File: config.mk
export PLATFORM = ihp-sg13g2
export DESIGN_NAME = fp_operand_unpack
export DESIGN_NICKNAME = d
export VERILOG_FILES = /design/src/rtl/fp_operand_unpack.sv
export SDC_FILE = /design/constraint.sdc
export NUM_CORES = 1
export LEC_CHECK = 0
export BUFFER_PORTS_ARGS = -buffer_cell sg13g2_buf_2
export CORE_ASPECT_RATIO = 0.6
export CORE_MARGIN = 22
export CORE_UTILIZATION = 45
export CTS_CLUSTER_SIZE = 7
export DETAILED_ROUTE_END_ITERATION = 6
export PLACE_DENSITY = 0.67
export SYNTH_ARGS = -nofsm -noshare
export SYNTH_HDL_FRONTEND = slang
export SYNTH_SLANG_ARGS = --single-unit
File: constraint.sdc
create_clock -name clk -period 1.4 [get_ports clk]
set_clock_uncertainty 0.05 [all_clocks]
set_input_delay 0.07 -clock clk [delete_from_list [all_inputs] [get_ports clk]]
set_output_delay 0.07 -clock clk [all_outputs]
set_load 0.01 [all_outputs]
File: src/rtl/fp_operand_unpack.sv
`default_nettype none
// ============================================================================
// Module   : fp_operand_unpack
// Purpose  : Splits a packed IEEE-754 single-precision operand into sign,
//            widened two's-complement biased exponent and mantissa with the
//            hidden bit restored. Classifies zero/denormal/inf/qNaN/sNaN and
//            pre-normalizes denormals one left shift per cycle so downstream
//            alignment logic always sees a leading 1 for finite non-zeros.
// Ports    : clk, rst_n          - clock, async active-low reset
//            in_valid/in_ready   - operand handshake (ready only when idle)
//            in_operand          - {sign, exp, frac}
//            out_valid/out_ready - result handshake, outputs frozen until taken
//            sign_out, exp_out, mant_out, norm_shift - unpacked fields
//            is_zero, is_denorm, is_inf, is_nan, is_snan - class flags
// Revision : 1.0 - initial release
// ============================================================================
module fp_operand_unpack #(
  parameter int EXP_W     = 8,
  parameter int FRAC_W    = 23,
  parameter int OUT_EXP_W = 10
) (
  input  logic                    clk,
  input  logic                    rst_n,
  input  logic                    in_valid,
  output logic                    in_ready,
  input  logic [EXP_W+FRAC_W:0]   in_operand,
  output logic                    out_valid,
  input  logic                    out_ready,
  output logic                    sign_out,
  output logic [OUT_EXP_W-1:0]    exp_out,
  output logic [FRAC_W:0]         mant_out,
  output logic [4:0]              norm_shift,
  output logic                    is_zero,
  output logic                    is_denorm,
  output logic                    is_inf,
  output logic                    is_nan,
  output logic                    is_snan
);

  typedef enum logic [1:0] {
    IDLE = 2'd0,
    NORM = 2'd1,
    HOLD = 2'd2
  } state_t;

  localparam logic [OUT_EXP_W-1:0] c_EXP_ONE = {{(OUT_EXP_W-1){1'b0}}, 1'b1};

  state_t                 r_state, w_state_nxt;
  logic                   r_sign,   w_sign_nxt;
  logic [OUT_EXP_W-1:0]   r_exp,    w_exp_nxt;
  logic [FRAC_W:0]        r_mant,   w_mant_nxt;
  logic [4:0]             r_shift,  w_shift_nxt;
  logic [4:0]             r_flags,  w_flags_nxt;   // {zero, denorm, inf, nan, snan}

  // Operand field split
  logic                   w_in_sign;
  logic [EXP_W-1:0]       w_in_exp;
  logic [FRAC_W-1:0]      w_in_frac;
  logic [OUT_EXP_W-1:0]   w_in_exp_ext;
  logic                   w_exp_max, w_exp_zero, w_frac_zero;
  logic [FRAC_W:0]        w_mant_sh;

  assign w_in_sign    = in_operand[EXP_W+FRAC_W];
  assign w_in_exp     = in_operand[EXP_W+FRAC_W-1 -: EXP_W];
  assign w_in_frac    = in_operand[FRAC_W-1:0];
  assign w_in_exp_ext = {{(OUT_EXP_W-EXP_W){1'b0}}, w_in_exp};
  assign w_exp_max    = &w_in_exp;
  assign w_exp_zero   = ~|w_in_exp;
  assign w_frac_zero  = ~|w_in_frac;
  assign w_mant_sh    = {r_mant[FRAC_W-1:0], 1'b0};

  always_ff @(posedge clk or negedge rst_n) begin
    if (!rst_n) begin
      r_state <= IDLE;
      r_sign  <= 1'b0;
      r_exp   <= '0;
      r_mant  <= '0;
      r_shift <= '0;
      r_flags <= '0;
    end else begin
      r_state <= w_state_nxt;
      r_sign  <= w_sign_nxt;
      r_exp   <= w_exp_nxt;
      r_mant  <= w_mant_nxt;
      r_shift <= w_shift_nxt;
      r_flags <= w_flags_nxt;
    end
  end

  always_comb begin
    w_state_nxt = r_state;
    w_sign_nxt  = r_sign;
    w_exp_nxt   = r_exp;
    w_mant_nxt  = r_mant;
    w_shift_nxt = r_shift;
    w_flags_nxt = r_flags;
    case (r_state)
      IDLE: begin
        if (in_valid) begin
          w_sign_nxt  = w_in_sign;
          w_shift_nxt = '0;
          w_state_nxt = HOLD;
          if (w_exp_max) begin
            // Inf and NaN both report the all-ones exponent; NaN payload is
            // passed through untouched behind the hidden bit.
            w_exp_nxt  = w_in_exp_ext;
            w_mant_nxt = {1'b1, w_in_frac};
            if (w_frac_zero) begin
              w_flags_nxt = 5'b00100;
            end else begin
              w_flags_nxt = {3'b000, 1'b1, ~w_in_frac[FRAC_W-1]};
            end
          end else if (w_exp_zero) begin
            if (w_frac_zero) begin
              w_exp_nxt   = '0;
              w_mant_nxt  = '0;
              w_flags_nxt = 5'b10000;
            end else begin
              // Denormals carry an effective exponent of 1 before shifting.
              w_exp_nxt   = c_EXP_ONE;
              w_mant_nxt  = {1'b0, w_in_frac};
              w_flags_nxt = 5'b01000;
              w_state_nxt = NORM;
            end
          end else begin
            w_exp_nxt   = w_in_exp_ext;
            w_mant_nxt  = {1'b1, w_in_frac};
            w_flags_nxt = 5'b00000;
          end
        end
      end
      NORM: begin
        w_mant_nxt  = w_mant_sh;
        w_exp_nxt   = r_exp - c_EXP_ONE;
        w_shift_nxt = r_shift + 5'd1;
        if (w_mant_sh[FRAC_W]) begin
          w_state_nxt = HOLD;
        end
      end
      HOLD: begin
        if (out_ready) begin
          w_state_nxt = IDLE;
        end
      end
      default: w_state_nxt = IDLE;
    endcase
  end

  assign in_ready   = (r_state == IDLE);
  assign out_valid  = (r_state == HOLD);
  assign sign_out   = r_sign;
  assign exp_out    = r_exp;
  assign mant_out   = r_mant;
  assign norm_shift = r_shift;
  assign is_zero    = r_flags[4];
  assign is_denorm  = r_flags[3];
  assign is_inf     = r_flags[2];
  assign is_nan     = r_flags[1];
  assign is_snan    = r_flags[0];

endmodule
`default_nettype wire

File: ihp-sg13g2_excerpts/config.mk
# Some lines of ihp-sg13g2/config.mk
# A value set with ?= is a default, which the design's own settings replace.
export DONT_USE_CELLS += \
sg13g2_lgcp_1 \
sg13g2_sighold \
sg13g2_slgcp_1 \
sg13g2_dfrbp_2
export IO_PLACER_V ?= Metal2
export IO_PLACER_H ?= Metal3
export CORE_MARGIN ?= 17.5
export PLACE_DENSITY ?= 0.65
export MIN_ROUTING_LAYER    ?= Metal2
export MAX_ROUTING_LAYER    ?= Metal5
File: ihp-sg13g2_excerpts/tech.lef
# Some lines of ihp-sg13g2/lef/sg13g2_tech.lef
LAYER Metal2
  TYPE ROUTING ;
  DIRECTION VERTICAL ;
  PITCH 0.48 ;
  WIDTH 0.20 ;
END Metal2
LAYER Metal3
  TYPE ROUTING ;
  DIRECTION HORIZONTAL ;
  PITCH 0.42 ;
  WIDTH 0.20 ;
END Metal3
LAYER Metal4
  TYPE ROUTING ;
  DIRECTION VERTICAL ;
  PITCH 0.48 ;
  WIDTH 0.20 ;
END Metal4
LAYER Metal5
  TYPE ROUTING ;
  DIRECTION HORIZONTAL ;
  PITCH 0.42 ;
  WIDTH 0.20 ;
END Metal5
# Some lines of ihp-sg13g2/lef/sg13g2_stdcell.lef
SITE CoreSite
  CLASS CORE ;
  SIZE 0.48 BY 3.78 ;
END CoreSite
File: ihp-sg13g2_excerpts/setRC.tcl
# Some lines of ihp-sg13g2/setRC.tcl
# Resistance in kohm and capacitance in pF, per um of wire. Final timing uses extracted values instead.
set_layer_rc -layer Metal2 -resistance 2.53519E-03 -capacitance 1.69121E-04
set_layer_rc -layer Metal3 -resistance 1.54329E-03 -capacitance 1.82832E-04
set_layer_rc -layer Metal4 -resistance 6.31424E-04 -capacitance 1.66454E-04
set_layer_rc -layer Metal5 -resistance 6.84051E-04 -capacitance 8.57431E-05
set_wire_rc -signal -resistance 2.07259E-03 -capacitance 1.73072E-04
set_wire_rc -clock -resistance 2.48603E-03 -capacitance 1.44812E-04
File: ihp-sg13g2_excerpts/cells.lib
/* An excerpt, not the whole library; the values are those that the flow read. Cells: for some kinds
   of gate, the type with the most instances after synthesis of run 1. Some cells of the worst setup
   path after layout of run 1 are included. Some of that path's arcs have their delay table, with
   only the index points near the path's slews and loads. Further tables are examples, with their
   first few index points only. Everything else is left out. */
/* ihp-sg13g2/lib/sg13g2_stdcell_typ_1p20V_25C.lib */
library (sg13g2_stdcell_typ_1p20V_25C) {
  delay_model : table_lookup;
  capacitive_load_unit (1,pf);
  leakage_power_unit : "1pW";
  time_unit : "1ns";
  voltage_unit : "1V";
  nom_temperature : 25;
  nom_voltage : 1.2;
  operating_conditions (sg13g2_stdcell_typ_1p20V_25C) {
    process : 1;
    temperature : 25;
    voltage : 1.2;
  }
  lu_table_template (TIMING_DELAY_7x7ds1) {
    variable_1 : input_net_transition;
    variable_2 : total_output_net_capacitance;
  }
  power_lut_template (passive_POWER_7x1ds1) {
    variable_1 : input_transition_time;
  }
  cell (sg13g2_a21oi_1) {
    area : 9.072;
    cell_leakage_power : 114.477;
    pin (Y) {
      direction : "output";
      function : "!((A1*A2)+B1)";
    }
    pin (A1) {
      direction : "input";
      capacitance : 0.00301392;
    }
    pin (A2) {
      direction : "input";
      capacitance : 0.00304949;
    }
    pin (B1) {
      direction : "input";
      capacitance : 0.00287829;
    }
  }
  cell (sg13g2_and2_1) {
    area : 9.072;
    cell_leakage_power : 137.61;
    pin (X) {
      direction : "output";
      function : "(A*B)";
    }
    pin (A) {
      direction : "input";
      capacitance : 0.00254256;
    }
    pin (B) {
      direction : "input";
      capacitance : 0.00253612;
    }
  }
  cell (sg13g2_buf_2) {
    area : 9.072;
    pin (X) {
      direction : "output";
      function : "A";
      timing () {
        related_pin : "A";
        timing_sense : positive_unate;
        timing_type : combinational;
        cell_fall (TIMING_DELAY_7x7ds1) {
          index_1 ("0.0186, 0.0966, 0.174");
          index_2 ("0.001, 0.0468");
          values ( \
            "0.0610477, 0.122568", \
            "0.0973287, 0.160149", \
            "0.121182, 0.185907" \
          );
        }
      }
    }
    pin (A) {
      direction : "input";
      capacitance : 0.00261926;
    }
  }
  cell (sg13g2_dfrbpq_1) {
    area : 48.9888;
    cell_leakage_power : 510.516;
    pin (Q) {
      direction : "output";
      function : "IQ";
    }
    pin (CLK) {
      direction : "input";
      capacitance : 0.00276968;
      internal_power () {
        rise_power (passive_POWER_7x1ds1) {
          index_1 ("0.0186, 0.0966, 0.174");
          values ( \
            "0.0110468, 0.0106605, 0.0106869" \
          );
        }
      }
    }
    pin (D) {
      direction : "input";
      capacitance : 0.00141962;
    }
    pin (RESET_B) {
      direction : "input";
      capacitance : 0.00508666;
    }
    ff (IQ,IQN) {
      clear : "RESET_B'";
      clocked_on : "CLK";
      next_state : "D";
    }
  }
  cell (sg13g2_dlygate4sd3_1) {
    area : 16.3296;
    pin (X) {
      direction : "output";
      function : "A";
      timing () {
        related_pin : "A";
        timing_sense : positive_unate;
        timing_type : combinational;
        cell_fall (TIMING_DELAY_7x7ds1) {
          index_1 ("0.0186, 0.0966");
          index_2 ("0.001, 0.0234");
          values ( \
            "0.35893, 0.437052", \
            "0.402075, 0.480173" \
          );
        }
      }
    }
    pin (A) {
      direction : "input";
      capacitance : 0.00150175;
    }
  }
  cell (sg13g2_nand2_1) {
    area : 7.2576;
    cell_leakage_power : 81.2456;
    pin (Y) {
      direction : "output";
      function : "!(A*B)";
    }
    pin (A) {
      direction : "input";
      capacitance : 0.00288593;
    }
    pin (B) {
      direction : "input";
      capacitance : 0.00297812;
    }
  }
  cell (sg13g2_nand4_1) {
    area : 10.8864;
    pin (Y) {
      direction : "output";
      function : "!(A*B*C*D)";
      timing () {
        related_pin : "B";
        timing_sense : negative_unate;
        timing_type : combinational;
        cell_fall (TIMING_DELAY_7x7ds1) {
          index_1 ("0.0966, 0.174, 0.3294");
          index_2 ("0.001, 0.0234");
          values ( \
            "0.0971045, 0.281225", \
            "0.115536, 0.311595", \
            "0.142168, 0.366828" \
          );
        }
      }
    }
    pin (A) {
      direction : "input";
      capacitance : 0.00287103;
    }
    pin (B) {
      direction : "input";
      capacitance : 0.00301034;
    }
    pin (C) {
      direction : "input";
      capacitance : 0.00302907;
    }
    pin (D) {
      direction : "input";
      capacitance : 0.00299934;
    }
  }
  cell (sg13g2_nor2_1) {
    area : 7.2576;
    pin (Y) {
      direction : "output";
      function : "!(A+B)";
      timing () {
        related_pin : "A";
        timing_sense : negative_unate;
        timing_type : combinational;
        cell_rise (TIMING_DELAY_7x7ds1) {
          index_1 ("0.0186, 0.0966, 0.174, 0.3294");
          index_2 ("0.0234, 0.039, 0.0648");
          values ( \
            "0.172917, 0.262696, 0.410879", \
            "0.20404, 0.294121, 0.442904", \
            "0.231196, 0.322426, 0.471306", \
            "0.278964, 0.376611, 0.528871" \
          );
        }
      }
    }
    pin (A) {
      direction : "input";
      capacitance : 0.00304068;
    }
    pin (B) {
      direction : "input";
      capacitance : 0.00291906;
    }
  }
  cell (sg13g2_nor4_1) {
    area : 10.8864;
    pin (Y) {
      direction : "output";
      function : "!(A+B+C+D)";
      timing () {
        related_pin : "B";
        timing_sense : negative_unate;
        timing_type : combinational;
        cell_rise (TIMING_DELAY_7x7ds1) {
          index_1 ("0.0186, 0.0966");
          index_2 ("0.001, 0.0234");
          values ( \
            "0.110973, 0.377816", \
            "0.136035, 0.404107" \
          );
        }
      }
    }
    pin (A) {
      direction : "input";
      capacitance : 0.00298675;
    }
    pin (B) {
      direction : "input";
      capacitance : 0.003003;
    }
    pin (C) {
      direction : "input";
      capacitance : 0.00297233;
    }
    pin (D) {
      direction : "input";
      capacitance : 0.00283259;
    }
  }
  cell (sg13g2_o21ai_1) {
    area : 9.072;
    cell_leakage_power : 126.64;
    pin (Y) {
      direction : "output";
      function : "!((A1+A2)*B1)";
      timing () {
        related_pin : "A1";
        timing_sense : negative_unate;
        timing_type : combinational;
        cell_fall (TIMING_DELAY_7x7ds1) {
          index_1 ("0.174, 0.3294, 0.6408");
          index_2 ("0.001, 0.0234");
          values ( \
            "0.089886, 0.206298", \
            "0.11147, 0.254549", \
            "0.137592, 0.328458" \
          );
        }
      }
    }
    pin (A1) {
      direction : "input";
      capacitance : 0.00337155;
    }
    pin (A2) {
      direction : "input";
      capacitance : 0.0033406;
    }
    pin (B1) {
      direction : "input";
      capacitance : 0.00320963;
    }
  }
}
# Yosys cells after proc, flatten, opt, wreduce, memory -nomap -nowiden
# Cells that the tools add are included.
word_totals:
  ramBits: 0
  wordCells: 45
  rom_bits: 0
  latch_bits: 0
  register_bits: 47
  memories: 0
  input_bits: 36
  out_inout_bits: 47
op_classes:
  eq_ne: 5
  div_mod_pow: 0
  n_bitwise: 1
  reduce_logical: 8
  n_mux: 23
  n_shift: 0
  addsub: 2
  magnitude_cmp: 0
  multipliers: 0
op_table:
  columns: ["cell", "n"]
  rows:
  - ["two-way mux 24 bit", 3]
  - ["case mux 24 bit (2 select lines)", 1]
  - ["two-way mux 10 bit", 3]
  - ["two-way mux 23 bit", 1]
  - ["OR reduction 23 bit", 1]
  - ["two-way mux 5 bit", 4]
  - ["case mux 10 bit (2 select lines)", 1]
  - ["two-way mux 2 bit", 6]
  - ["case mux 5 bit (2 select lines)", 1]
  - ["subtractor 10 x 1 -> 10 bit, second input constant", 1]
  - ["AND reduction 8 bit", 1]
  - ["OR reduction 8 bit", 1]
  - ["case mux 2 bit (3 select lines)", 1]
  - ["adder 5 x 1 -> 5 bit, second input constant", 1]
  - ["!= test 2 bit, second input constant", 2]
  - ["AND reduction 2 bit", 2]
  - ["two-way mux 3 bit", 1]
  - ["AND reduction 3 bit", 1]
  - ["equality test 2 x 1 -> 1 bit, second input constant", 1]
  - ["equality test 2 bit, second input constant", 1]
  - ["logical NOT 2 bit", 1]
  - ["!= test 2 x 1 -> 1 bit, second input constant", 1]
  - ["nonzero test 2 bit", 1]
  - ["two-way mux 1 bit", 1]
  - ["NOT 1 bit", 1]

# Depth between registers and ports, before layout
# Gate-level depths: netlist of run 1.
depth:
  depth_word: 6
  depth_mapped: 6
  mapped_depth_nobuf: 4

# Least setup slack after synthesis of run 1
# Ideal clock, no wire load.
synth_path:
  kind: "reg-to-reg"
  startpoint: "reg r_exp[0], in the netlist exp_out[0]"
  endpoint: "reg r_exp[7], in the netlist exp_out[7]"
  path_buffers: 1
  setup_ps: 138
  arrival_time_ps: 968
  path_stages_with_launch: 6
  period_less_slack_ps: 1156
  path_slack_ps: 244
  required_ps: 1212
  path_cell_list: "dfrbpq_1 buf_8 or4_2 nor4_2 mux2_1 a221oi_1"
synth_via:
  elab_chain_len: 2
synth_rtl:
  columns: ["item", "line_no", "source"]
  rows:
  - ["start, declared", "50", "logic [OUT_EXP_W-1:0] r_exp, w_exp_nxt;"]
  - ["start signal, assigned", "83", "r_exp <= w_exp_nxt;"]
  - ["subtractor 10 x 1 -> 10 bit", "134", "w_exp_nxt = r_exp - c_EXP_ONE;"]
  - ["case mux 10 bit (2 select lines)", "97", "case (r_state)"]
# Every way passes these cells.
# A chain may end at the register's enable or synchronous reset.

# Final worst setup path of run 1
layout_path:
  startpoint: "in in_operand[6]"
  endpoint: "reg r_flags[0]"
layout_via:
  elab_chain_len: 3
layout_rtl:
  columns: ["item", "line_no", "source"]
  rows:
  - ["start, declared", "26", "input logic [EXP_W+FRAC_W:0] in_operand,"]
  - ["OR reduction 23 bit", "69", "assign w_frac_zero = ~|w_in_frac;"]
  - ["two-way mux 3 bit", "108", "if (w_frac_zero) begin"]
  - ["two-way mux 5 bit", "103", "if (w_exp_max) begin"]
  - ["end signal, assigned", "86", "r_flags <= w_flags_nxt;"]
  - ["end, declared", "53", "logic [4:0] r_flags, w_flags_nxt;"]
# Every way passes these cells.

# Cells and area after synthesis of run 1, for the excerpt's cell types
synth_cells_by_type:
  columns: ["cell_type", "n", "total_area_um2"]
  rows:
  - ["dfrbpq_1", 47, 2302.5]
  - ["o21ai_1", 46, 417.3]
  - ["nand2_1", 42, 304.8]
  - ["a21oi_1", 29, 263.1]
  - ["and2_1", 25, 226.8]
  - ["nor2_1", 12, 87.1]
  - ["nor4_1", 9, 98.0]
  - ["buf_2", 6, 54.4]
  - ["nand4_1", 4, 43.5]
  - ["other types (22)", 75, 799.7]
  - ["all cells", 295, 4597.2]

# Slew, load and delay along the final worst setup path of run 1
# With extracted wires. A load is pins plus wire; the timer also models wire resistance, so a delay can differ from the table's value at that load.
layout_launch:
  kind: "input-to-reg"
  port_arrival_ns: 0.0700
layout_arcs:
  columns: ["cell_type", "arc", "edges", "input_wire_delay_ns", "in_slew_ns", "load_pF", "cell_delay_ns", "out_arrival_ns"]
  rows:
  - ["dlygate4sd3_1", "A to X", "fall to fall", 0.0000, 0.0001, 0.0044, 0.3606, 0.4306]
  - ["buf_2", "A to X", "fall to fall", 0.0000, 0.0408, 0.0092, 0.0824, 0.5131]
  - ["nor4_1", "B to Y", "fall to rise", 0.0000, 0.0274, 0.0118, 0.2420, 0.7552]
  - ["nand4_1", "B to Y", "rise to fall", 0.0002, 0.2463, 0.0074, 0.1876, 0.9430]
  - ["nor2_1", "A to Y", "fall to rise", 0.0000, 0.1470, 0.0255, 0.2338, 1.1768]
  - ["o21ai_1", "A1 to Y", "rise to fall", 0.0005, 0.2257, 0.0023, 0.1042, 1.2815]
layout_capture:
  arrival_time_ns: 1.2815
  required_ns: 1.4604
  path_slack_ns: 0.1788

==> results of run 1 <==
cell usage in the layout, fill, tap and decap left out:
| cell type | n |
|---|---|
| sg13g2_nor4_1 | 9 |
| sg13g2_a22oi_1 | 12 |
| sg13g2_nand2_1 | 42 |
| sg13g2_buf_2 | 83 |
| sg13g2_xnor2_1 | 1 |
| sg13g2_or4_2 | 1 |
| sg13g2_dfrbpq_1 | 47 |
| sg13g2_nor2b_1 | 2 |
| sg13g2_a21o_1 | 3 |
| sg13g2_a221oi_1 | 1 |
| sg13g2_nand3_1 | 4 |
| sg13g2_nor3_1 | 6 |
| sg13g2_or4_1 | 1 |
| sg13g2_nor2b_2 | 2 |
| sg13g2_a21oi_1 | 29 |
| sg13g2_or3_2 | 1 |
| sg13g2_or2_1 | 4 |
| sg13g2_and2_1 | 25 |
| sg13g2_nor2_1 | 12 |
| sg13g2_buf_1 | 34 |
| sg13g2_and4_1 | 2 |
| sg13g2_nor4_2 | 1 |
| sg13g2_nand3b_1 | 2 |
| sg13g2_dlygate4sd3_1 | 14 |
| sg13g2_nand4_1 | 4 |
| sg13g2_mux2_1 | 5 |
| sg13g2_nand2_2 | 1 |
| sg13g2_o21ai_1 | 46 |
| sg13g2_nand2b_1 | 4 |
| sg13g2_buf_4 | 10 |
| sg13g2_inv_1 | 11 |
synth_stat cells (all sizes together):
master,number
a221oi,1
nand2b,4
or3,1
a21o,3
and4,2
nor2b,4
or2,4
nor4,10
nand3,4
xnor2,1
nor2,12
a22oi,12
mux2,5
nand4,4
and2,25
nor3,6
inv,10
nand3b,2
dfrbpq,47
or4,2
buf,18
a21oi,29
nand2,43
o21ai,46
worst max-delay path, cell delays in order:
cell and delay, ps:
sg13g2_dlygate4sd3_1 360, sg13g2_buf_2 80, sg13g2_nor4_1 240, sg13g2_nand4_1 190, sg13g2_nor2_1 230, sg13g2_o21ai_1 100
path summary, 6_finish.rpt:
path	from	to	slack [ps]	cells after the start
min	in_operand[21]	mant_out[21]	10	3
min in group asynchronous	rst_n	exp_out[4]	30	1
min reg2reg	r_flags[2]	r_flags[2]	240	2
max reg2reg	r_state[0]	r_flags[0]	210	5
max	in_operand[6]	r_flags[0]	180	6
max in group asynchronous	rst_n	r_flags[3]	850	3
power by group:
part / internal, mW / switching (mW)
registers: 2.02 / 0.145
clock network: 0.239 / 0.303
logic: 0.279 / 0.249
what timing repair did:
action	CTS	global route
endpoints found under the hold margin	13	1
hold buffers	13	1
setup buffers	0	0
per-stage QoR:
stage / power (mW) / cell area [um2] / cells / setup WS [ps] / utilization [%]
after floorplan: 2.423 / 4598 / 295 / 244.0 / -
after global placement: 2.690 / 5440 / 395 / 241.4 / 55.31
after detailed placement: 2.704 / 5440 / 395 / 229.4 / 55.31
after CTS: 3.251 / 5788 / 418 / 186.0 / 58.86
after global routing: 3.365 / 5804 / 419 / 81.04 / 59.02
final: 3.236 / 5804 / 419 / 178.8 / 59.02
flip-flops by register name (all words and copies together), names as in the netlist:
name / cells
sign_out: 1
norm_shift: 5
mant_out: 24
exp_out: 10
r_state: 2
r_flags: 5
logic make-up (layout without fill, tap and decap cells):
kind of cell,after synthesis,in the layout,share of synthesized area (%)
AOI/OAI and AO/OA,91,91,18.78
xor gates and xnor gates,1,1,0.3157
buffers and inverters,28,152,4.933
DFF,47,47,50.08
muxes,5,5,1.973
and+or+nand+nor,123,123,23.92
final cells by class:
cell class                      instances  area share (%)
Sequential cell                        47           39.67
Multi-Input combinational cell        220           35.64
Clock inverter                          1         0.09378
Clock buffer                            9           2.251
Inverter                               10          0.9378
Timing Repair Buffer                  132           21.41
metal layers:
metal   global-route usage, %  vias up  wire [um]
Metal3                  13.66       24       5825
Metal2                  17.01     1158       5554
Metal4                      0        0        177
Metal1                      -     1319          -
Metal5                      0        -          0
==> impl_summary.txt, run 1 <==
----------------------------------------------------
[Floorplan]
  Die area ... 21,340 um2
  Tap cell instance count ... 0
  Core ar. ... 9834 um2
  Die Y ... 122.3 um
  I/O pin cnt ... 83
  Initial core utilization ... 46.75%
  Die outline width ... 174.5 um
  Rows ... 20

[Placed design]
  Final GP Congestion ... 0.5383
  Input/output buffers ... 82
  Post-DP HPWL ... 9.285 mm

[Timing]
  Setup_tns ... 0 ps
  Number of failing setup endpoints in the final timing report ... 0
  Final Max Tran Viols ... 0
  Period minus WS final ... 1221 ps
  Number of hold violations in the final report ... 0
  WHS ... 12.07 ps
  Worst rel slew slack ... 87.88%
  Achievable frequency ... 818.9 MHz
  Actual slew at the worst max-slew pin ... 303.9 ps
  Max-fanout violation count ... 0
  Final worst-path cycle share ... 87.23%
  RSZ-0062 raised after global routing ... false

[Worst setup path]
  Maximum fanout along the worst path ... 5
  Required @ worst endpoint ... 1460 ps
  Worst path arrival time ... 1280 ps
  Setup CP Type ... input port to register
  Sort of element at the start of the critical path ... input port
  Worst setup EP type ... register

[Routing]
  Via density per instance ... 5.969
  Detailed router's first-iteration violation count ... 125
  1st-pass router iterations ... 4
  Wire per inst ... 27.58 um
  Antenna violation net count after detailed routing ... 0
  DR vias ... 2,501
  Total wirelength of the detailed-routed design ... 11.56 mm
  Residual DRC ... 0

[CTS]
  Deepest clock path buffer count ... 2
  Clock transition at path regs ... 40 ps
  Buffer cell driving the clock tree root ... sg13g2_buf_4
  Clock tree from TritonCTS ... built
  Resize count post-CTS ... 0
  CTS H-tree lvls ... 3
  CTS Buf Count ... 9
  Total number of clock tree sinks ... 47
  Worst skew pair latency ... 230 ps

[GRT]
  Wire length of the first global-routing pass ... 17.96 mm
  Via count of the first global-routing pass ... 2,715
  Maximum number of pins on one net before global-route repair ... 9
  Aggregate global routing overflow ... 0
  Number of antenna violations at the first check in global routing ... 0
  Gr usage total ... 7.560%

[Yosys]
  Number of standard cells after synthesis ... 295
  Cell taking the most area after synthesis ... sg13g2_dfrbpq_1
  Synthesis-stage register bit count ... 47
  Synthesized net count ... 331
  Number of distinct standard cells referenced by the synthesized netlist ... 31
  Seq/Total Area, Yosys ... 50.08%
  Leading post-synthesis cells by cell area ... sg13g2_dfrbpq_1 50%, sg13g2_o21ai_1 9.1%, sg13g2_nand2_1 6.6%
  Share of the synthesized area in the top cell type ... 50.08%
  Netlist Area Pre-Place ... 4598 um2
  Synth Warn # ... 1
  Average size of a mapped cell ... 15.59 um2

[Outcome]
  Result of the run ... completed

[Cells and area]
  Number of antenna diodes ... 0
  Multi-input logic area ... 2068 um2
  Syn-to-layout area delta ... 26.24%
  Fin nets ... 456
  Sequential cell area ... 2302 um2
  Filler Cell Count ... 558
  Layout cell share with drive strength beyond 1 ... 23.63%

[Pwr]
  Power per Cell Area ... 557.6 nW/um2
  Leak pwr ... 280.5 nW
  Worst vdd rail ir drop ... 3.675 mV

[Min path]
  Min-delay worst type ... input port to register

[Job]
  Number of violations of the max-capacitance limit ... 0

----------------------------------------------------
(Power assumes the default switching activity.)
==> run 2: changes to the inputs <==
- clock period: 1.4 -> 1.5 ns (I/O delays scaled with it)
==> impl_summary.txt, run 2 (synthesis results as in run 1) <==
----------------------------------------------------
[Worst setup path]
  Sort of element at the start of the critical path ... register (was input port)
  Worst path arrival time ... 1280 ps (about the same)
  Maximum fanout along the worst path ... 8 (was 5)
  Worst reg2reg path depth ... 5 (unchanged)
  Endpoint of the worst setup timing path ... mant_out[4] (was r_flags[0])
  Register-to-register path setup slack ... 270 ps (was 210 ps)
  Required @ worst endpoint ... 1540 ps (was 1460 ps)
  R2r endpoint ... mant_out[4] (was r_flags[0])
  Launching element of the worst setup path ... r_state[1] (was in_operand[6])
  Worst reg2reg startpoint ... r_state[1] (was r_state[0])
  Worst setup EP type ... register (unchanged)
  Setup CP Type ... register to register (was input port to register)

[Cells and area]
  Number of flip-flops under the largest register name ... 24 (unchanged)
  Number of antenna diodes ... 0 (unchanged)
  Fin nets ... 444 (was 456)
  Filler Cell Count ... 558 (unchanged)
  Layout cell share with drive strength beyond 1 ... 24.08% (was 23.63%)
  Commonest non-fill, non-tap cell in the layout ... sg13g2_buf_2 (unchanged)
  Most frequent cells in the layout ... 83 x sg13g2_buf_2, 47 x sg13g2_dfrbpq_1, 46 x sg13g2_o21ai_1, 42 x sg13g2_nand2_1, 33 x sg13g2_buf_1 (was 83 x sg13g2_buf_2, 47 x sg13g2_dfrbpq_1, 46 x sg13g2_o21ai_1, 42 x sg13g2_nand2_1, 34 x sg13g2_buf_1)
  Syn-to-layout area delta ... 22.22% (was 26.24%)
  Sequential cell area ... 2302 um2 (unchanged)
  Multi-input logic area ... 2068 um2 (unchanged)

[CTS]
  Worst skew pair latency ... 230 ps (about the same)
  CTS H-tree lvls ... 3 (unchanged)
  Total number of clock tree sinks ... 47 (unchanged)
  Buffer cell driving the clock tree root ... sg13g2_buf_4 (unchanged)
  Clock tree from TritonCTS ... built (unchanged)
  Number of buffers added for setup after CTS ... 0 (unchanged)
  Clock transition at path regs ... 50 ps (was 40 ps)
  Deepest clock path buffer count ... 2 (unchanged)
  CTS Buf Count ... 9 (unchanged)

[GRT]
  Aggregate global routing overflow ... 0 (unchanged)
  Maximum number of pins on one net before global-route repair ... 9 (unchanged)
  Wire length of the first global-routing pass ... 17.60 mm (was 17.96 mm)
  Number of antenna violations at the first check in global routing ... 0 (unchanged)
  Via count of the first global-routing pass ... 2,697 (was 2,715)
  Gr usage total ... 7.428% (was 7.560%)

[Timing]
  Period minus WS final ... 1233 ps
  Achievable frequency ... 811.0 MHz
  Number of hold violations in the final report ... 0 (unchanged)
  Max-fanout violation count ... 0 (unchanged)
  Worst rel slew slack ... 87.53% (was 87.88%)
  Final Max Tran Viols ... 0 (unchanged)
  RSZ-0062 raised after global routing ... false (unchanged)
  Actual slew at the worst max-slew pin ... 312.6 ps (was 303.9 ps)
  Final worst-path cycle share ... 82.21%
  Setup_tns ... 0 ps (unchanged)
  Number of failing setup endpoints in the final timing report ... 0 (unchanged)

[Pwr]
  Leak pwr ... 290.7 nW (was 280.5 nW)
  Worst vdd rail ir drop ... 4.739 mV (was 3.675 mV)
  Power per Cell Area ... 533.6 nW/um2 (was 557.6 nW/um2)
  Overall power ... 2.999 mW (was 3.236 mW)

[Routing]
  1st-pass router iterations ... 4 (unchanged)
  Residual DRC ... 0 (unchanged)
  Detailed router's first-iteration violation count ... 106 (was 125)
  Metal3 WL ... 5.748 mm (was 5.825 mm)
  Antenna violation net count after detailed routing ... 0 (unchanged)
  Via density per instance ... 6.081 (was 5.969)
  Metal2 Wirelength ... 5.349 mm (was 5.554 mm)
  Detail Route Metal4 WL ... 287 um (was 177 um)
  Wire per inst ... 28.04 um (was 27.58 um)
  Total wirelength of the detailed-routed design ... 11.41 mm (was 11.56 mm)
  DR vias ... 2,475 (was 2,501)

[Outcome]
  Result of the run ... completed (unchanged)

[Floorplan]
  Die Y ... 122.3 um (unchanged)
  Initial core utilization ... 46.75% (unchanged)
  Die area ... 21,340 um2 (unchanged)
  I/O pin cnt ... 83 (unchanged)
  Die outline width ... 174.5 um (unchanged)
  Core ar. ... 9834 um2 (unchanged)
  Rows ... 20 (unchanged)
  Tap cell instance count ... 0 (unchanged)

[Min path]
  Min-delay worst type ... input port to register (unchanged)

[Placed design]
  Post-DP HPWL ... 9.352 mm (was 9.285 mm)
  Final GP Congestion ... 0.5389 (was 0.5383)
  Input/output buffers ... 82 (unchanged)

[Job]
  Number of violations of the max-capacitance limit ... 0 (unchanged)

----------------------------------------------------
-- run 2: repair_timing --
item | in CTS | in global routing
hold endpoints to repair | 4 | 0
hold buffers | 4 | 0
resized for setup | 0 | 0
-- run 2: layer usage --
layer	vias up	part of all wire [%]	GRT usage, %
Metal2	1125	47	17.10
Metal3	53	50	13.14
Metal4	3	2.5	0
Metal5	-	0.24	0
Metal1	1294	-	-
-- run 2: worst max-delay path: stages (launching register included) --
cell,delay [ps]
sg13g2_dfrbpq_1,280
sg13g2_inv_1,170
sg13g2_nand2_1,190
sg13g2_buf_1,210
sg13g2_a21oi_1,110
sg13g2_o21ai_1,100
-- run 2: cell type report --
| class | count | area share (%) |
|---|---|---|
| clock buffers | 9 | 2.325 |
| clock inverters | 1 | 0.09687 |
| inverters | 10 | 0.9687 |
| multi-input cells | 220 | 36.81 |
| flip-flops and latches | 47 | 40.98 |
| repair buffers | 120 | 18.82 |
-- run 2: metrics by stage --
| stage | cell area (um2) | utilization [%] | std cells | hold WS (ps) | setup WS, ps |
|---|---|---|---|---|---|
| 3_5_place_dp | 5418 | 55.09 | 393 | 226.9 | 287.3 |
| 4_1_cts | 5619 | 57.14 | 407 | 1.854 | 245.3 |
| 3_3_place_gp | 5418 | 55.09 | 393 | 214.9 | 265.0 |
| 5_1_grt | 5619 | 57.14 | 407 | 1.643 | 132.6 |
| 6_report | 5619 | 57.14 | 407 | 13.16 | 266.9 |
| 2_1_floorplan | 4598 | - | 295 | 122.0 | 344.0 |
-- run 2: worst min path at each step --
stage,cells after the start,endpoint,start
3_3_place_gp,3,mant_out[0],in_operand[0]
4_1_cts,3,mant_out[8],in_operand[8]
3_5_place_dp,2,sign_out,in_operand[31]
5_1_grt,1,norm_shift[3],rst_n
2_1_floorplan,0,exp_out[0],rst_n
6_report,3,mant_out[8],in_operand[8]
-- run 2: report_power, final --
group / internal [mW] / switching, mW
registers: 1.89 / 0.138
clock network: 0.223 / 0.266
logic: 0.244 / 0.238
total: 2.36 / 0.643
==> run 3: changes to the inputs <==
- clock period: 1.5 -> 1.2 ns (I/O delays scaled with it)
==> impl_summary.txt, run 3 (synthesis results as in run 1) <==
----------------------------------------------------
[Worst setup path]
  Setup CP Type ... register to register (unchanged)
  Total buffers and inverters traversed by the critical path ... 1 (was 2)
  Required @ worst endpoint ... 1280 ps (was 1540 ps)
  Maximum fanout along the worst path ... 3 (was 8)
  Worst path cell trace ... or4_2 > buf_2 > nor2_1 > mux2_1 > a21o_1 (was inv_1 > nand2_1 > buf_1 > a21oi_1 > o21ai_1)
  Dominant delay contributor by cell family on the critical path ... simple AND/OR/NAND/NOR gates (was buffers and inverters)
  Worst reg2reg startpoint ... exp_out[0] (was r_state[1])
  Delay of the slowest cell on the worst path ... 290 ps (was 280 ps)
  Register-to-register path setup slack ... 50 ps (was 270 ps)
  Worst setup EP type ... register (unchanged)
  Sort of element at the start of the critical path ... register (unchanged)
  Slowest stage cell, crit path ... sg13g2_or4_2 (was sg13g2_dfrbpq_1)
  Worst reg2reg path depth ... 5 (unchanged)
  WP depth ... 5 (unchanged)
  R2r endpoint ... exp_out[5] (was mant_out[4])
  Worst path arrival time ... 1230 ps (was 1280 ps)

[Cells and area]
  Most frequent cells in the layout ... 94 x sg13g2_buf_2, 47 x sg13g2_dfrbpq_1, 46 x sg13g2_o21ai_1, 42 x sg13g2_nand2_1, 34 x sg13g2_buf_1 (was 83 x sg13g2_buf_2, 47 x sg13g2_dfrbpq_1, 46 x sg13g2_o21ai_1, 42 x sg13g2_nand2_1, 33 x sg13g2_buf_1)
  Syn-to-layout area delta ... 30.98% (was 22.22%)
  Cell area after layout ... 6022 um2 (was 5619 um2)
  Final Non-Filler Cells ... 436 (was 407)
  Layout cell share with drive strength beyond 1 ... 25.46% (was 24.08%)
  Number of antenna diodes ... 0 (unchanged)
  Commonest non-fill, non-tap cell in the layout ... sg13g2_buf_2 (unchanged)
  Number of flip-flops under the largest register name ... 24 (unchanged)
  Fin nets ... 473 (was 444)

[CTS]
  Worst skew pair latency ... 240 ps (was 230 ps)
  CTS H-tree lvls ... 3 (unchanged)
  Clock transition at path regs ... 50 ps (about the same)
  Buffer cell driving the clock tree root ... sg13g2_buf_4 (unchanged)
  Clock tree from TritonCTS ... built (unchanged)
  CTS Buf Count ... 9 (unchanged)
  Deepest clock path buffer count ... 2 (unchanged)
  Total number of clock tree sinks ... 47 (unchanged)

[Routing]
  Total wirelength of the detailed-routed design ... 11.74 mm (was 11.41 mm)
  DR vias ... 2,621 (was 2,475)
  1st-pass router iterations ... 4 (unchanged)
  Via density per instance ... 6.011 (was 6.081)
  Residual DRC ... 0 (unchanged)
  Detailed router's first-iteration violation count ... 154 (was 106)
  Antenna violation net count after detailed routing ... 0 (unchanged)
  Wire per inst ... 26.94 um (was 28.04 um)

[Outcome]
  Result of the run ... completed (unchanged)

[Pwr]
  Fraction of power consumed by sequential logic ... 65.9% (was 67.6%)
  Leak pwr ... 272.7 nW (was 290.7 nW)
  Combinational power share ... 17.5% (was 16.1%)
  Internal power ... 2.987 mW (was 2.355 mW)
  Clock Power Share ... 16.6% (was 16.3%)
  Switching power total ... 0.8275 mW (was 0.6430 mW)
  Switching power share of the total ... 21.69% (was 21.44%)
  Worst vdd rail ir drop ... 9.133 mV (was 4.739 mV)
  Power per Cell Area ... 633.5 nW/um2 (was 533.6 nW/um2)

[Placed design]
  Final GP Congestion ... 0.5395 (was 0.5389)
  Placed Cells ... 401 (was 393)
  Input/output buffers ... 82 (unchanged)
  Placed Area ... 5499 um2 (was 5418 um2)
  Post-DP HPWL ... 9.067 mm (was 9.352 mm)

[Min path]
  Min-delay worst type ... input port to register (unchanged)
  Destination of the worst hold path ... mant_out[19] (was mant_out[8])
  Cells on Worst Hold Path ... 3 (unchanged)
  Startpoint of the lowest-slack hold path ... in_operand[19] (was in_operand[8])

[Floorplan]
  Initial core utilization ... 46.75% (unchanged)
  Core ar. ... 9834 um2 (unchanged)
  I/O pin cnt ... 83 (unchanged)
  Tap cell instance count ... 0 (unchanged)
  Die Y ... 122.3 um (unchanged)
  Rows ... 20 (unchanged)
  Die outline width ... 174.5 um (unchanged)
  Die area ... 21,340 um2 (unchanged)

[GRT]
  Number of antenna violations at the first check in global routing ... 0 (unchanged)
  Aggregate global routing overflow ... 0 (unchanged)
  Wire length of the first global-routing pass ... 17.86 mm (was 17.60 mm)
  Via count of the first global-routing pass ... 2,771 (was 2,697)
  Maximum number of pins on one net before global-route repair ... 9 (unchanged)
  Gr usage total ... 7.475% (was 7.428%)

[Job]
  Number of violations of the max-capacitance limit ... 0 (unchanged)

[Timing]
  Final Max Tran Viols ... 0 (unchanged)
  Final worst-path cycle share ... 95.90% (was 82.21%)
  Actual slew at the worst max-slew pin ... 274.8 ps (was 312.6 ps)
  RSZ-0062 raised after global routing ... false (unchanged)
  Max-fanout violation count ... 0 (unchanged)
  Worst rel slew slack ... 89.04% (was 87.53%)
  Number of hold violations in the final report ... 0 (unchanged)
  Number of failing setup endpoints in the final timing report ... 0 (unchanged)
  Achievable frequency ... 869.0 MHz (was 811.0 MHz)
  Setup_tns ... 0 ps (unchanged)
  Period minus WS final ... 1151 ps (was 1233 ps)

----------------------------------------------------
==> run 3: final cells by class <==
type                    count  area, um2
fillers                   543       3812
flip-flops and latches     47       2302
multi-input cells         220       2079
repair buffers            149       1450
clock buffers               9      130.6
inverters                  10      54.43
clock inverters             1      5.443
==> run 3: worst min-delay path, stage by stage <==
cell            delay (ps)
sg13g2_buf_2            70
sg13g2_a21oi_1          70
sg13g2_o21ai_1          70
==> run 3: routing by layer <==
layer   routed length [um]  vias to the layer above  global-route usage [%]
Metal1                   -                     1352                       -
Metal3                5760                       56                   13.12
Metal2                5771                     1213                   17.35
Metal5                   0                        -                       0
Metal4                 213                        0                       0
==> run 3: how the worst max path moves through the flow <==
stage                        from           end  slack [ps]
finish                 exp_out[0]    exp_out[5]          50
global route           exp_out[2]    exp_out[7]         0.6
CTS                 in_operand[1]    r_flags[2]          40
detailed placement     exp_out[1]    exp_out[7]          60
global placement       r_state[0]  mant_out[19]          80
floorplan              exp_out[0]    exp_out[7]          40
==> run 3: power by group through the flow <==
stage	sequential [mW]	clock, mW	combinational [mW]
finish	2.51	0.634	0.668
global route	2.53	0.693	0.736
CTS	2.51	0.644	0.670
detailed placement	2.54	0	0.626
global placement	2.53	0	0.624
floorplan	2.56	0	0.267
==> run 3: timing repair <==
| action | 4_1_cts | 5_1_grt |
|---|---|---|
| hold endpoints to repair | 21 | 0 |
| hold buffers | 20 | 0 |
| resized for setup | 0 | 7 |
| setup endpoints to repair | 0 | 24 |
| setup buffers | 0 | 5 |
==> run 3: metrics by stage <==
| step | hold WS, ps | total power [mW] | worst slack [ps] | utilization [%] |
|---|---|---|---|---|
| 2_1_floorplan | 107.0 | 2.827 | 44.04 | - |
| 3_3_place_gp | 199.6 | 3.154 | 81.83 | 55.92 |
| 3_5_place_dp | 201.7 | 3.165 | 57.70 | 55.92 |
| 4_1_cts | 9.601 | 3.824 | 36.81 | 60.63 |
| 5_1_grt | 2.623 | 3.960 | 0.6450 | 61.24 |
| 6_report | 23.49 | 3.815 | 49.20 | 61.24 |
